File: src/rtl/eater_pkg.sv
// ---------------------------------------------------------------------------
// eater_pkg
// Shared definitions for the program-RAM side of the CPU: RAM geometry and
// the state encoding of the RAM loader.
//   ADDR_W    : RAM address width
//   DATA_W    : RAM word width
//   RAM_DEPTH : number of RAM words
//   loader_state_t : ram_loader FSM states
// ---------------------------------------------------------------------------
package eater_pkg;

  localparam int ADDR_W    = 4;
  localparam int DATA_W    = 8;
  localparam int RAM_DEPTH = 16;

  typedef enum logic [2:0] {
    IDLE,
    ACCEPT,
    WRITE,
    VERIFY,
    DONE,
    ERR
  } loader_state_t;

endpackage

File: src/rtl/ram_loader.sv
// ---------------------------------------------------------------------------
// ram_loader
// Bus initiator that fills the program RAM from a valid/ready byte stream
// while the CPU is halted. Bytes are stored at consecutive addresses from 0.
//
// Ports:
//   clk, rst            : clock, asynchronous active-high reset
//   start, len          : begin a load of len bytes (clamped to RAM depth)
//   in_valid, in_data   : incoming stream byte
//   in_ready            : loader takes a byte this cycle (high in ACCEPT)
//   mem_address, ri, ro : RAM address, write strobe, read strobe
//   data_o, data_i      : RAM write data, RAM read data (valid while ro)
//   busy, done, error   : load in progress, completion pulse, sticky
//                         read-back mismatch flag
//
// Optional feature macro: RAM_LOADER_VERIFY_EN
//   Defined     : every written byte is read back and compared; a mismatch
//                 raises error and parks the FSM in ERR at the bad address.
//   Not defined : writes advance directly; ro and error are tied low.
// ---------------------------------------------------------------------------
module ram_loader #(
  parameter int ADDR_W = eater_pkg::ADDR_W,
  parameter int DATA_W = eater_pkg::DATA_W
) (
  input  logic              clk,
  input  logic              rst,
  input  logic              start,
  input  logic [ADDR_W:0]   len,
  input  logic              in_valid,
  input  logic [DATA_W-1:0] in_data,
  output logic              in_ready,
  output logic [ADDR_W-1:0] mem_address,
  output logic              ri,
  output logic              ro,
  output logic [DATA_W-1:0] data_o,
  input  logic [DATA_W-1:0] data_i,
  output logic              busy,
  output logic              done,
  output logic              error
);

  import eater_pkg::*;

  localparam logic [ADDR_W:0] DEPTH_L = (ADDR_W+1)'(1 << ADDR_W);

  loader_state_t     state_q, state_d;
  loader_state_t     adv_state;
  logic [ADDR_W-1:0] addr_q, addr_d, addr_inc;
  logic [ADDR_W:0]   count_q, count_d, count_inc;
  logic [ADDR_W:0]   len_q, len_d, len_clamped;
  logic [DATA_W-1:0] data_q, data_d;
  logic              ri_q, ri_d;
  logic              busy_q, busy_d;
  logic              done_q, done_d;
`ifdef RAM_LOADER_VERIFY_EN
  logic              ro_q, ro_d;
  logic              error_q, error_d;
`else
  logic              unused_data_i;
`endif

  // Requests longer than the RAM are trimmed to a full fill.
  assign len_clamped = (len > DEPTH_L) ? DEPTH_L : len;

  // Advance step shared by WRITE (no verify) and VERIFY (on match). The
  // address wraps to 0 only on the last byte of a full fill, and DONE
  // follows immediately, so the wrap never addresses a live write.
  assign count_inc = count_q + 1'b1;
  assign addr_inc  = addr_q + 1'b1;
  assign adv_state = (count_inc == len_q) ? DONE : ACCEPT;

  // Next-state and datapath. Strobes and status are computed from the next
  // state so that they are registered and line up with the state they
  // describe.
  always_comb begin
    state_d = state_q;
    addr_d  = addr_q;
    count_d = count_q;
    len_d   = len_q;
    data_d  = data_q;
`ifdef RAM_LOADER_VERIFY_EN
    error_d = error_q;
`endif

    case (state_q)
      IDLE, ERR: begin
        if (start) begin
          len_d   = len_clamped;
          addr_d  = '0;
          count_d = '0;
`ifdef RAM_LOADER_VERIFY_EN
          error_d = 1'b0;
`endif
          state_d = (len_clamped == '0) ? DONE : ACCEPT;
        end
      end
      ACCEPT: begin
        if (in_valid) begin
          data_d  = in_data;
          state_d = WRITE;
        end
      end
      WRITE: begin
`ifdef RAM_LOADER_VERIFY_EN
        state_d = VERIFY;
`else
        count_d = count_inc;
        addr_d  = addr_inc;
        state_d = adv_state;
`endif
      end
`ifdef RAM_LOADER_VERIFY_EN
      VERIFY: begin
        // On mismatch the address is left on the failing word.
        if (data_i != data_q) begin
          error_d = 1'b1;
          state_d = ERR;
        end else begin
          count_d = count_inc;
          addr_d  = addr_inc;
          state_d = adv_state;
        end
      end
`endif
      DONE: begin
        state_d = IDLE;
      end
      default: begin
        state_d = IDLE;
      end
    endcase

    ri_d   = (state_d == WRITE);
    done_d = (state_d == DONE);
    busy_d = (state_d == ACCEPT) || (state_d == WRITE) || (state_d == VERIFY);
`ifdef RAM_LOADER_VERIFY_EN
    ro_d   = (state_d == VERIFY);
`endif
  end

  // State and output registers; reset drops the strobes immediately.
  always_ff @(posedge clk or posedge rst) begin
    if (rst) begin
      state_q <= IDLE;
      addr_q  <= '0;
      count_q <= '0;
      len_q   <= '0;
      data_q  <= '0;
      ri_q    <= 1'b0;
      busy_q  <= 1'b0;
      done_q  <= 1'b0;
`ifdef RAM_LOADER_VERIFY_EN
      ro_q    <= 1'b0;
      error_q <= 1'b0;
`endif
    end else begin
      state_q <= state_d;
      addr_q  <= addr_d;
      count_q <= count_d;
      len_q   <= len_d;
      data_q  <= data_d;
      ri_q    <= ri_d;
      busy_q  <= busy_d;
      done_q  <= done_d;
`ifdef RAM_LOADER_VERIFY_EN
      ro_q    <= ro_d;
      error_q <= error_d;
`endif
    end
  end

  assign in_ready    = (state_q == ACCEPT);
  assign mem_address = addr_q;
  assign data_o      = data_q;
  assign ri          = ri_q;
  assign busy        = busy_q;
  assign done        = done_q;
`ifdef RAM_LOADER_VERIFY_EN
  assign ro          = ro_q;
  assign error       = error_q;
`else
  assign ro            = 1'b0;
  assign error         = 1'b0;
  assign unused_data_i = ^data_i;
`endif

endmodule

File: config.mk
export PLATFORM = asap7
export DESIGN_NAME = ram_loader
export DESIGN_NICKNAME = d
export VERILOG_FILES = /design/src/rtl/eater_pkg.sv /design/src/rtl/ram_loader.sv
export SDC_FILE = /design/constraint.sdc
export NUM_CORES = 1
export LEC_CHECK = 0
export ABC_AREA = 1
export BUFFER_PORTS_ARGS = -buffer_cell BUFx2_ASAP7_75t_R
export CORE_UTILIZATION = 45
export CORNER = BC
export CTS_CLUSTER_SIZE = 40
export DETAILED_ROUTE_END_ITERATION = 10
export GPL_ROUTABILITY_DRIVEN = 1
export PLACE_DENSITY_LB_ADDON = 0.15
export SYNTH_ARGS = -nofsm -noshare
export SYNTH_HDL_FRONTEND = slang
export SYNTH_SLANG_ARGS = --single-unit
File: constraint.sdc
# times in ps, capacitances in fF
create_clock -name clk -period 200 [get_ports clk]
set_input_delay 40 -clock clk [delete_from_list [all_inputs] [get_ports clk]]
set_output_delay 40 -clock clk [all_outputs]
set_load 1 [all_outputs]
==> metrics.md, run 1 <==
| Metric | Value |
|---|---|
| Status | `finished, violations left` |
| Failing checks | `setup timing` |
| Skew-Pair Late Insertion Delay | `39 ps` |
| Number of global-route vias before repair | `1,634` |
| Switching part of the total | `41.9%` |
| Register area share after synthesis | `42.5%` |
| DR pass1 iterations | `5` |
| N_diodes | `0` |
| Final hold violations | `0` |
| Max Slew Vio Count | `0` |
| #FFs+latches synth | `27` |
| Total track usage | `6.00%` |
| Final #Nets | `283` |
| Number of CTS-inserted buffers | `3` |
| Root Driver | `BUFx2` |
| Yosys cell types | `29` |
| CP top delay family | `simple AND/OR/NAND/NOR gates` |
| Max Fanout on Critical Path | `4` |
| RSZ-0062 raised after global routing | `yes` |
| Post-route worst setup slack | `-2.75 ps` |
| Die Height | `9.32 µm` |
| CP peak stage delay | `56 ps` |
| CP Data Required Time | `225 ps` |
| Crit-path slowest cell | `DFFASRHQNx1` |
| Total power | `1.02 mW` |
| Setup Skew | `3.72 ps` |
| Buffers and inverters on the worst path | `1` |
| Clock slew at the register clock pins of the worst setup and hold paths | `36 ps` |
| Placed cell count | `296` |
| Sequential cell area | `10.2 µm²` |
| Pwr dens | `33,500 nW/µm²` |
| Largest net degree at the start of global routing | `28` |
| I/O Buffers | `32` |
| CTS sink count | `27` |
| Die width | `9.32 µm` |
| P&R area growth vs syn | `26.4%` |
| Routability cong. | `0.509` |
| Max Cap Viol | `0` |
| Vias | `1,694` |
| Post-route insts no fill | `309` |
| Complex-gate fraction of the synthesized area | `20.2%` |
| Min Hold Slack | `9.96 ps` |
| Longest Clk Path Bufs | `2` |
| Synthesized area per cell | `0.132 µm²` |
| First-pass GRT wire length | `686 µm` |
| Sequential Power Share | `32.2%` |
| Peak Freq | `4930 MHz` |
| Gr ovfl total | `0` |
| Synth Instances | `182` |
| CTS tree | `done` |
| Adder-cell share of the synthesized area | `0%` |
| Max-slew headroom | `81.0%` |
| Post-Route WL | `404 µm` |
| DRC | `0` |
| Simple-gate share of the synthesized area | `23.8%` |
| Post-DRT Antenna Nets | `0` |
| Crit share post-route | `101%` |
| Multi-input gate area | `11.1 µm²` |
| Pre-CTS WS | `0.671 ps` |
| Xor/xnor cell area share of the yosys netlist | `2.00%` |
| CORE AREA | `51.2 µm²` |
| Cell Area, Placed | `29.3 µm²` |
| Worst slew pin tran | `60.9 ps` |
| Leak | `15.2 nW` |
| Crit path kind | `register to register` |
| Routed len/inst | `1.31 µm` |
| Clock power frac | `8.8%` |
| Starting Density | `47.1%` |
| I/O pin total | `43` |
| CP arrival | `228 ps` |
| Worst setup SP type | `register` |
| Num rows | `26` |
| Non-Filler Cell Area, Final | `30.5 µm²` |
| Share of cells above drive strength 1 | `30.4%` |
| Die area | `86.8 µm²` |
| Hold bufs inserted after CTS | `0` |
| Psw | `0.428 mW` |
| YS warnings | `1` |
| H-tree depth | `1` |
| Mapped Area | `24.1 µm²` |
| Final setup violation count | `1` |
| CP cell instances | `NOR2x2 > NAND2x2 > NOR2x2 > NAND2x1 > AOI21x1 > NOR2x1 > NAND2x2 > OAI21x1 > INVx2 > NOR2x2` |
| Setup crit end kind | `register` |
| Worst VDD drop | `0.00603 V` |
| Internal Power | `0.594 mW` |
| Fillcell total | `308` |
| Largest family of logic cells by synthesized area | `simple AND/OR/NAND/NOR gates` |
| Crit-path most repeated cell | `NOR2x2` |
| HP Class | `primary input to register` |
| Tmin final | `203 ps` |
| Comb power frac | `58.9%` |
| Detailed placement HPWL | `320 µm` |
| DRT iter0 DRCs | `11` |
| Vias per Instance | `5.48` |
-- what timing repair did --
action                     in CTS  in global routing
resized for setup               2                  1
setup buffers                   6                  3
pin swaps                       9                  4
setup endpoints to repair       3                  4
-- flip-flops by register name (all words and copies together), names as in the netlist --
name and count:
data_o 8, count_q 5, len_q 5, mem_address 4, state_q 2, busy 1, done 1, ri 1
-- tightest hold or removal path: cells and delay by family --
family / cells / cell delay, ps
buffers and inverters: 2 / 18
AOI/OAI and AO/OA: 1 / 6
-- per-layer routing --
layer	wire length [µm]	GRT usage (%)
M6	0	0
M3	200	12.3
M5	20	2.06
M7	0	0
M4	36	2.53
M2	146	12.4
-- synth_stat cells --
library cell	n	area, µm²
BUFx6f	1	0.146
OAI21x1	9	1.05
AO21x1	15	1.31
OR4x1	1	0.102
AOI21x1	10	1.17
INVx8	1	0.146
DFFASRHQNx1	27	10.2
INVx1	39	1.71
TIEHIx1	1	0.0437
NOR3x1	1	0.160
NAND2x1	14	1.22
BUFx12f	1	0.262
AO32x1	4	0.467
AND3x1	12	1.05
OAI22x1	1	0.146
NAND2x2	2	0.292
AND2x2	8	0.700
NOR2x1	9	0.787
OR2x2	2	0.175
BUFx2	4	0.292
AO22x1	4	0.525
BUFx3	1	0.0875
INVx2	1	0.0583
NAND3x1	5	0.802
NOR2x2	3	0.437
TIELOx1	1	0.0437
XNOR2x2	1	0.160
OA21x2	2	0.204
XOR2x2	2	0.321
-- metrics by stage --
step           TNS [ps]  util [%]
4_1_cts           -5.43      59.0
3_5_place_dp          0      57.2
3_3_place_gp          0      57.2
2_1_floorplan         0         -
6_report          -2.75      59.5
5_1_grt           -21.7      59.5
-- placed cells by master, fill, tap and decap left out, types with 2 or more instances in the layout --
master	netlist	layout
INVx1	39	38
BUFx2	4	34
DFFASRHQNx1	27	27
TIEHIx1	1	27
BUFx3	1	18
AO21x1	15	15
NAND2x1	14	14
AND3x1	12	12
AOI21x1	10	10
NOR2x1	9	9
OAI21x1	9	9
AND2x2	8	8
NAND3x1	5	5
AO22x1	4	4
AO32x1	4	4
NOR2x2	3	3
INVx2	1	2
XOR2x2	2	2
NAND2x2	2	2
OA21x2	2	2
OR2x2	2	2
TIELOx1	1	2
BUFx6f	1	2
-- cell type report --
cell class	count	area share [%]
multi-input combinational	105	36.4
sequential	27	33.6
timing repair buffer	51	13.5
inverter	41	6.32
tap	52	4.98
tie	29	4.16
clock buffer	3	0.718
clock inverter	1	0.287
-- power by group through the flow --
stage                     registers, mW  logic (mW)  clock network, mW
after floorplan                   0.332       0.462                  0
after global placement            0.335       0.554                  0
after detailed placement          0.336       0.555                  0
after CTS                         0.329       0.591             0.0925
after global routing              0.334       0.635             0.0971
final                             0.329       0.602             0.0904
-- kinds of logic (layout without fill, tap and decap cells) --
kind of cell / after synthesis / count (layout)
other cells: 2 / 29
compound gates: 45 / 45
simple gates: 57 / 57
buf+inv: 48 / 96
xor+xnor: 3 / 3
flops: 27 / 27
-- path summary, 6_finish.rpt --
| check | start | slack [ps] | depth (start not counted) | endpoint |
|---|---|---|---|---|
| worst max-delay path | count_q[0] | -3 | 10 | done |
| worst min-delay path | len[0] | 10 | 3 | len_q[0] |
| worst max register to register | count_q[0] | -3 | 10 | done |
| worst min register to register | len_q[0] | 43 | 1 | len_q[0] |
| max in group asynchronous | rst | 163 | 3 | done |
| min in group asynchronous | rst | 18 | 3 | mem_address[2] |
(Power assumes the default switching activity.)
==> run 2: changes to the inputs <==
SKIP_CTS_REPAIR_TIMING = 1   (was not set)
==> metrics.md, run 2 (synthesized netlist as in run 1, its figures left out) <==
| Metric | Value |
|---|---|
| Internal Power | `0.570 mW (-3.9%)` |
| Leak | `14.8 nW (-2.6%)` |
| RSZ-0062 raised after global routing | `yes` |
| Post-Route WL | `399 µm (-1.2%)` |
| CP cell instances | `NOR2x2 > NAND2x2 > NOR2x2 > NAND2x1 > AOI21x1 > NOR2x1 > NAND2x2 > OAI21x1 > INVx2 > NOR2x2` |
| Pre-CTS WS | `0.671 ps (unchanged)` |
| Clock power frac | `9.1% (+0.3 points)` |
| Switching part of the total | `42.6% (+0.75 points)` |
| CP Data Required Time | `225 ps (about the same)` |
| Longest Clk Path Bufs | `2 (unchanged)` |
| Fillcell total | `309 (+0.32%)` |
| Crit-path most repeated cell | `NOR2x2` |
| Worst hold start | `len[0]` |
| Largest net degree at the start of global routing | `28 (unchanged)` |
| CP peak stage delay | `56 ps (about the same)` |
| Sequential Power Share | `33.1% (+0.9 points)` |
| Final hold violations | `0 (unchanged)` |
| Most frequent cells in the layout | `INVx1, BUFx2, DFFASRHQNx1, TIEHIx1, AO21x1` |
| HP Class | `primary input to register` |
| Crit-path slowest cell | `DFFASRHQNx1` |
| Reg2reg start | `count_q[0]` |
| Hold EP | `len_q[0]` |
| R2r setup slk | `-5 ps (-2 ps)` |
| CTS sink count | `27 (unchanged)` |
| Peak Freq | `4880 MHz (-1.1%)` |
| CP top delay family | `simple AND/OR/NAND/NOR gates` |
| Final setup violation count | `1 (unchanged)` |
| Post-DRT Antenna Nets | `0 (unchanged)` |
| Tmin final | `205 ps (+2.30 ps)` |
| Setup crit end kind | `register` |
| Number of global-route vias before repair | `1,609 (-1.5%)` |
| Gr ovfl total | `0 (unchanged)` |
| DRT iter0 DRCs | `15 (+4)` |
| Buffers and inverters on the worst path | `1 (unchanged)` |
| Max Slew Vio Count | `0 (unchanged)` |
| Post-route worst setup slack | `-5.06 ps (-2.30 ps)` |
| Starting Density | `47.1% (unchanged)` |
| DRC | `0 (unchanged)` |
| Max-slew headroom | `81.1% (+0.19 points)` |
| P&R area growth vs syn | `24.9%` |
| Detailed placement HPWL | `320 µm (unchanged)` |
| N_diodes | `0 (unchanged)` |
| Skew-Pair Late Insertion Delay | `39 ps (about the same)` |
| Total track usage | `5.85% (-0.15 points)` |
| Num rows | `26 (unchanged)` |
| Pwr dens | `33,000 nW/µm² (-1.5%)` |
| Die width | `9.32 µm (unchanged)` |
| DR pass1 iterations | `3 (-2)` |
| Final #Nets | `278 (-1.8%)` |
| I/O pin total | `43 (unchanged)` |
| Max Fanout on Critical Path | `4 (unchanged)` |
| Routability cong. | `0.509 (unchanged)` |
| Root Driver | `BUFx2` |
| Psw | `0.424 mW (-0.93%)` |
| Commonest non-fill, non-tap cell in the layout | `INVx1` |
| Flip-flop count of the largest register after layout | `8 (unchanged)` |
| Reg2reg path depth | `10 (unchanged)` |
| Setup TNS | `-5.06 ps (-2.30 ps)` |
| Max Cap Viol | `0 (unchanged)` |
| Failing checks | `setup timing` |
| WHS Path Cells | `3 (unchanged)` |
| Vias | `1,673 (-1.2%)` |
| CTS tree | `done` |
| Worst VDD drop | `0.00589 V (-2.5%)` |
| Die area | `86.8 µm² (unchanged)` |
| CP arrival | `230 ps (+2 ps)` |
| I/O Buffers | `32 (unchanged)` |
| H-tree depth | `1 (unchanged)` |
| Vias per Instance | `5.50 (+0.38%)` |
| CORE AREA | `51.2 µm² (unchanged)` |
| Clock slew at the register clock pins of the worst setup and hold paths | `36 ps (about the same)` |
| First-pass GRT wire length | `670 µm (-2.3%)` |
| Number of CTS-inserted buffers | `3 (unchanged)` |
| Worst setup SP type | `register` |
| Setup Skew | `3.80 ps (+0.0782 ps)` |
| Worst slew pin tran | `60.3 ps (-0.623 ps)` |
| Reg-to-reg endpoint | `done` |
| Comb power frac | `57.8% (-1.1 points)` |
| Routed len/inst | `1.31 µm (+0.39%)` |
| Crit share post-route | `103% (+1.2 points)` |
| Crit path kind | `register to register` |
| Status | `finished, violations left` |
| Share of cells above drive strength 1 | `29.8% (-0.59 points)` |
| Die Height | `9.32 µm (unchanged)` |
## run 2: cell types whose count changed in the layout (fill, tap and decap cells not counted), sizes merged
cell / previous run / this run
BUF: 54 / 49
## run 2: metal layers
metal  routed length, µm  GRT usage [%]
M6                     0              0
M7                     0              0
M3                   197           11.9
M2                   151           12.1
M5                    19           2.06
M4                    31           2.53
## run 2: metrics by stage
| step | instance area [µm²] | power (mW) | utilization [%] | hold WS (ps) | std cells |
|---|---|---|---|---|---|
| final | 30.1 | 0.994 | 58.8 | 10.1 | 304 |
| after global routing | 30.1 | 1.04 | 58.8 | 8.61 | 304 |
| after CTS | 29.6 | 0.980 | 57.8 | 9.19 | 300 |
| after detailed placement | 29.3 | 0.892 | 57.2 | 42.2 | 296 |
| after global placement | 29.3 | 0.889 | 57.2 | 42.0 | 296 |
| after floorplan | 25.3 | 0.794 | - | 39.2 | 209 |
## run 2: worst reg2reg max path: cells and delay by family, from the launching register on
kind	cells	stage delay, ps
buf+inv	1	10
simple gates	7	98
flops	1	56
compound gates	2	28
## run 2: worst max-delay path by stage
stage | to | from | cells past startpoint
final | done | count_q[0] | 10
after global routing | done | count_q[0] | 10
after CTS | in_ready | state_q[0] | 4
after detailed placement | done | count_q[0] | 10
after global placement | done | count_q[0] | 10
after floorplan | done | count_q[2] | 10
## run 2: power by group through the flow
| stage | logic [mW] | clock network [mW] | registers (mW) |
|---|---|---|---|
| 6_report | 0.574 | 0.0904 | 0.330 |
| 5_1_grt | 0.606 | 0.0971 | 0.334 |
| 4_1_cts | 0.557 | 0.0925 | 0.330 |
| 3_5_place_dp | 0.555 | 0 | 0.336 |
| 3_3_place_gp | 0.554 | 0 | 0.335 |
| 2_1_floorplan | 0.462 | 0 | 0.332 |
## run 2: final cells by class
type / instances / area [µm²] / share of cell area, %
multi-input cells: 105 / 11.1 / 37.0
flip-flops and latches: 27 / 10.2 / 34.0
repair buffers: 46 / 3.69 / 12.3
inverters: 41 / 1.94 / 6.44
well taps: 52 / 1.52 / 5.04
tie cells: 29 / 1.27 / 4.22
clock buffers: 3 / 0.219 / 0.727
clock inverters: 1 / 0.0875 / 0.291
==> run 3: changes to the inputs <==
CELL_PAD_IN_SITES_DETAIL_PLACEMENT = 1   (was not set)
CELL_PAD_IN_SITES_GLOBAL_PLACEMENT = 2   (was not set)
CORE_ASPECT_RATIO = 0.7   (was not set)
CORE_UTILIZATION = 31   (was 45)
CTS_CLUSTER_SIZE = not set   (was 40)
==> metrics.md, run 3 (synthesized netlist as in run 1, its figures left out) <==
| Metric | Value |
|---|---|
| Number of CTS-inserted buffers | `3 (unchanged)` |
| Vias | `1,744 (+4.2%)` |
| Psw | `0.437 mW (+3.1%)` |
| Max-slew headroom | `79.5% (-1.7 points)` |
| Total power | `1.03 mW (+3.3%)` |
| Max Cap Viol | `0 (unchanged)` |
| N_diodes | `0 (unchanged)` |
| P&R area growth vs syn | `28.3%` |
| Gr ovfl total | `0 (unchanged)` |
| Setup TNS | `-7.17 ps (-2.11 ps)` |
| Worst slew pin tran | `65.8 ps (+5.43 ps)` |
| Routed len/inst | `1.50 µm (+15%)` |
| CTS tree | `done` |
| HP Class | `primary input to register` |
| Largest net degree at the start of global routing | `28 (unchanged)` |
| Post-route worst setup slack | `-4.67 ps (+0.381 ps)` |
| DR WL M3 | `202 µm (+2.5%)` |
| H-tree depth | `1 (unchanged)` |
| Root Driver | `BUFx2` |
| Pwr dens | `33,200 nW/µm² (+0.53%)` |
| Sequential Power Share | `32.1% (-1.0 points)` |
| Share of cells above drive strength 1 | `31.6% (+1.9 points)` |
| Die area | `118 µm² (+35%)` |
| Clock power frac | `9.4% (+0.3 points)` |
| Clock slew at the register clock pins of the worst setup and hold paths | `40 ps (+4 ps)` |
| CTS sink count | `27 (unchanged)` |
| RSZ-0062 raised after global routing | `yes` |
| M4 routed WL | `24 µm (-23%)` |
| Wire length on M2 | `216 µm (+43%)` |
| Tmin final | `205 ps (-0.381 ps)` |
| Vias per Instance | `5.63 (+2.2%)` |
| Crit path kind | `register to register` |
| Pre-CTS WS | `-0.527 ps (-1.20 ps)` |
| Number of global-route vias before repair | `1,662 (+3.3%)` |
| Failing checks | `setup timing` |
| Crit share post-route | `102% (-0.19 points)` |
| Die Height | `9.38 µm (+0.63%)` |
| Worst VDD drop | `0.00596 V (+1.3%)` |
| Max Slew Vio Count | `0 (unchanged)` |
| Die width | `12.5 µm (+35%)` |
| Setup crit end kind | `register` |
| Most frequent cells in the layout | `INVx1, BUFx2, DFFASRHQNx1, TIEHIx1, AO21x1` |
| Post-DRT Antenna Nets | `0 (unchanged)` |
| I/O pin total | `43 (unchanged)` |
| Leak | `15.8 nW (+6.3%)` |
| CP arrival | `233 ps (+3 ps)` |
| Status | `finished, violations left` |
| Total track usage | `5.08% (-0.77 points)` |
| Final #Nets | `282 (+1.4%)` |
| Skew-Pair Late Insertion Delay | `41 ps (+2 ps)` |
| DR pass1 iterations | `2 (-1)` |
| CP Data Required Time | `229 ps (+3 ps)` |
| Worst setup SP type | `register` |
| Routability cong. | `0.517 (+1.6%)` |
| Setup Skew | `5.75 ps (+1.95 ps)` |
| Placed cell count | `300 (+1.4%)` |
| Num rows | `27 (+3.8%)` |
| Post-Route WL | `466 µm (+17%)` |
| Internal Power | `0.590 mW (+3.5%)` |
| DRT iter0 DRCs | `10 (-5)` |
| I/O Buffers | `32 (unchanged)` |
| Max Fanout on Critical Path | `7 (+3)` |
| First-pass GRT wire length | `774 µm (+16%)` |
| Post-route insts no fill | `310 (+2.0%)` |
| DRC | `0 (unchanged)` |
| Flip-flop count of the largest register after layout | `8 (unchanged)` |
| Comb power frac | `58.5% (+0.7 points)` |
| Starting Density | `31.6% (-16 points)` |
| Detailed placement HPWL | `369 µm (+15%)` |
| Commonest non-fill, non-tap cell in the layout | `INVx1` |
| Final hold violations | `0 (unchanged)` |
| Peak Freq | `4890 MHz (+0.19%)` |
| Longest Clk Path Bufs | `2 (unchanged)` |
| Switching part of the total | `42.5% (-0.095 points)` |
| Final setup violation count | `2 (+1)` |
| CORE AREA | `76.4 µm² (+49%)` |
[run 3: final timing paths]
check	start	end	slack (ps)	cells after the start
worst max register to register	count_q[0]	done	-5	10
worst min register to register	len_q[0]	len_q[0]	44	1
max in group asynchronous	rst	done	165	3
min in group asynchronous	rst	data_o[6]	15	3
worst max-delay path	count_q[0]	done	-5	10
worst min-delay path	len[2]	len_q[2]	7	2
[run 3: per-stage QoR]
step	instance area (µm²)	utilization (%)	hold slack [ps]
detailed placement	29.5	38.6	42.3
global placement	29.5	38.6	42.3
floorplan	25.3	-	39.2
CTS	29.8	39.1	5.90
global route	30.9	40.5	5.18
finish	30.9	40.5	7.08
[run 3: layer usage]
metal	up-vias	track usage, %	share of wire [%]
M1	691	-	-
M2	969	13.0	46
M3	56	8.63	43
M4	28	1.93	5.2
M5	0	1.51	4.5
M6	0	0	0
M7	-	0	0
[run 3: area by class of cell]
class                      count  area, µm²
tie                           29       1.27
multi-input combinational    105       11.4
sequential                    27       10.2
timing repair buffer          50       4.21
fill                         510       45.4
clock buffer                   3      0.219
tap                           54       1.57
inverter                      41       1.91
clock inverter                 1      0.102
[run 3: worst max-delay path, stage by stage, from the launching register on]
cell and delay (ps):
DFFASRHQNx1 57, BUFx6f 22, XOR2x2 26, NAND2x1 8
AOI21x1 10, OAI21x1 10, NOR2x1 13, NAND2x2 9
OAI21x1 17, INVx2 9, NOR2x2 7
[run 3: power groups by stage]
stage	Combinational [mW]	Sequential [mW]	Clock (mW)
after global placement	0.570	0.336	0
after CTS	0.572	0.331	0.0998
after global routing	0.634	0.335	0.103
after detailed placement	0.569	0.337	0
final	0.600	0.330	0.0966
after floorplan	0.462	0.332	0
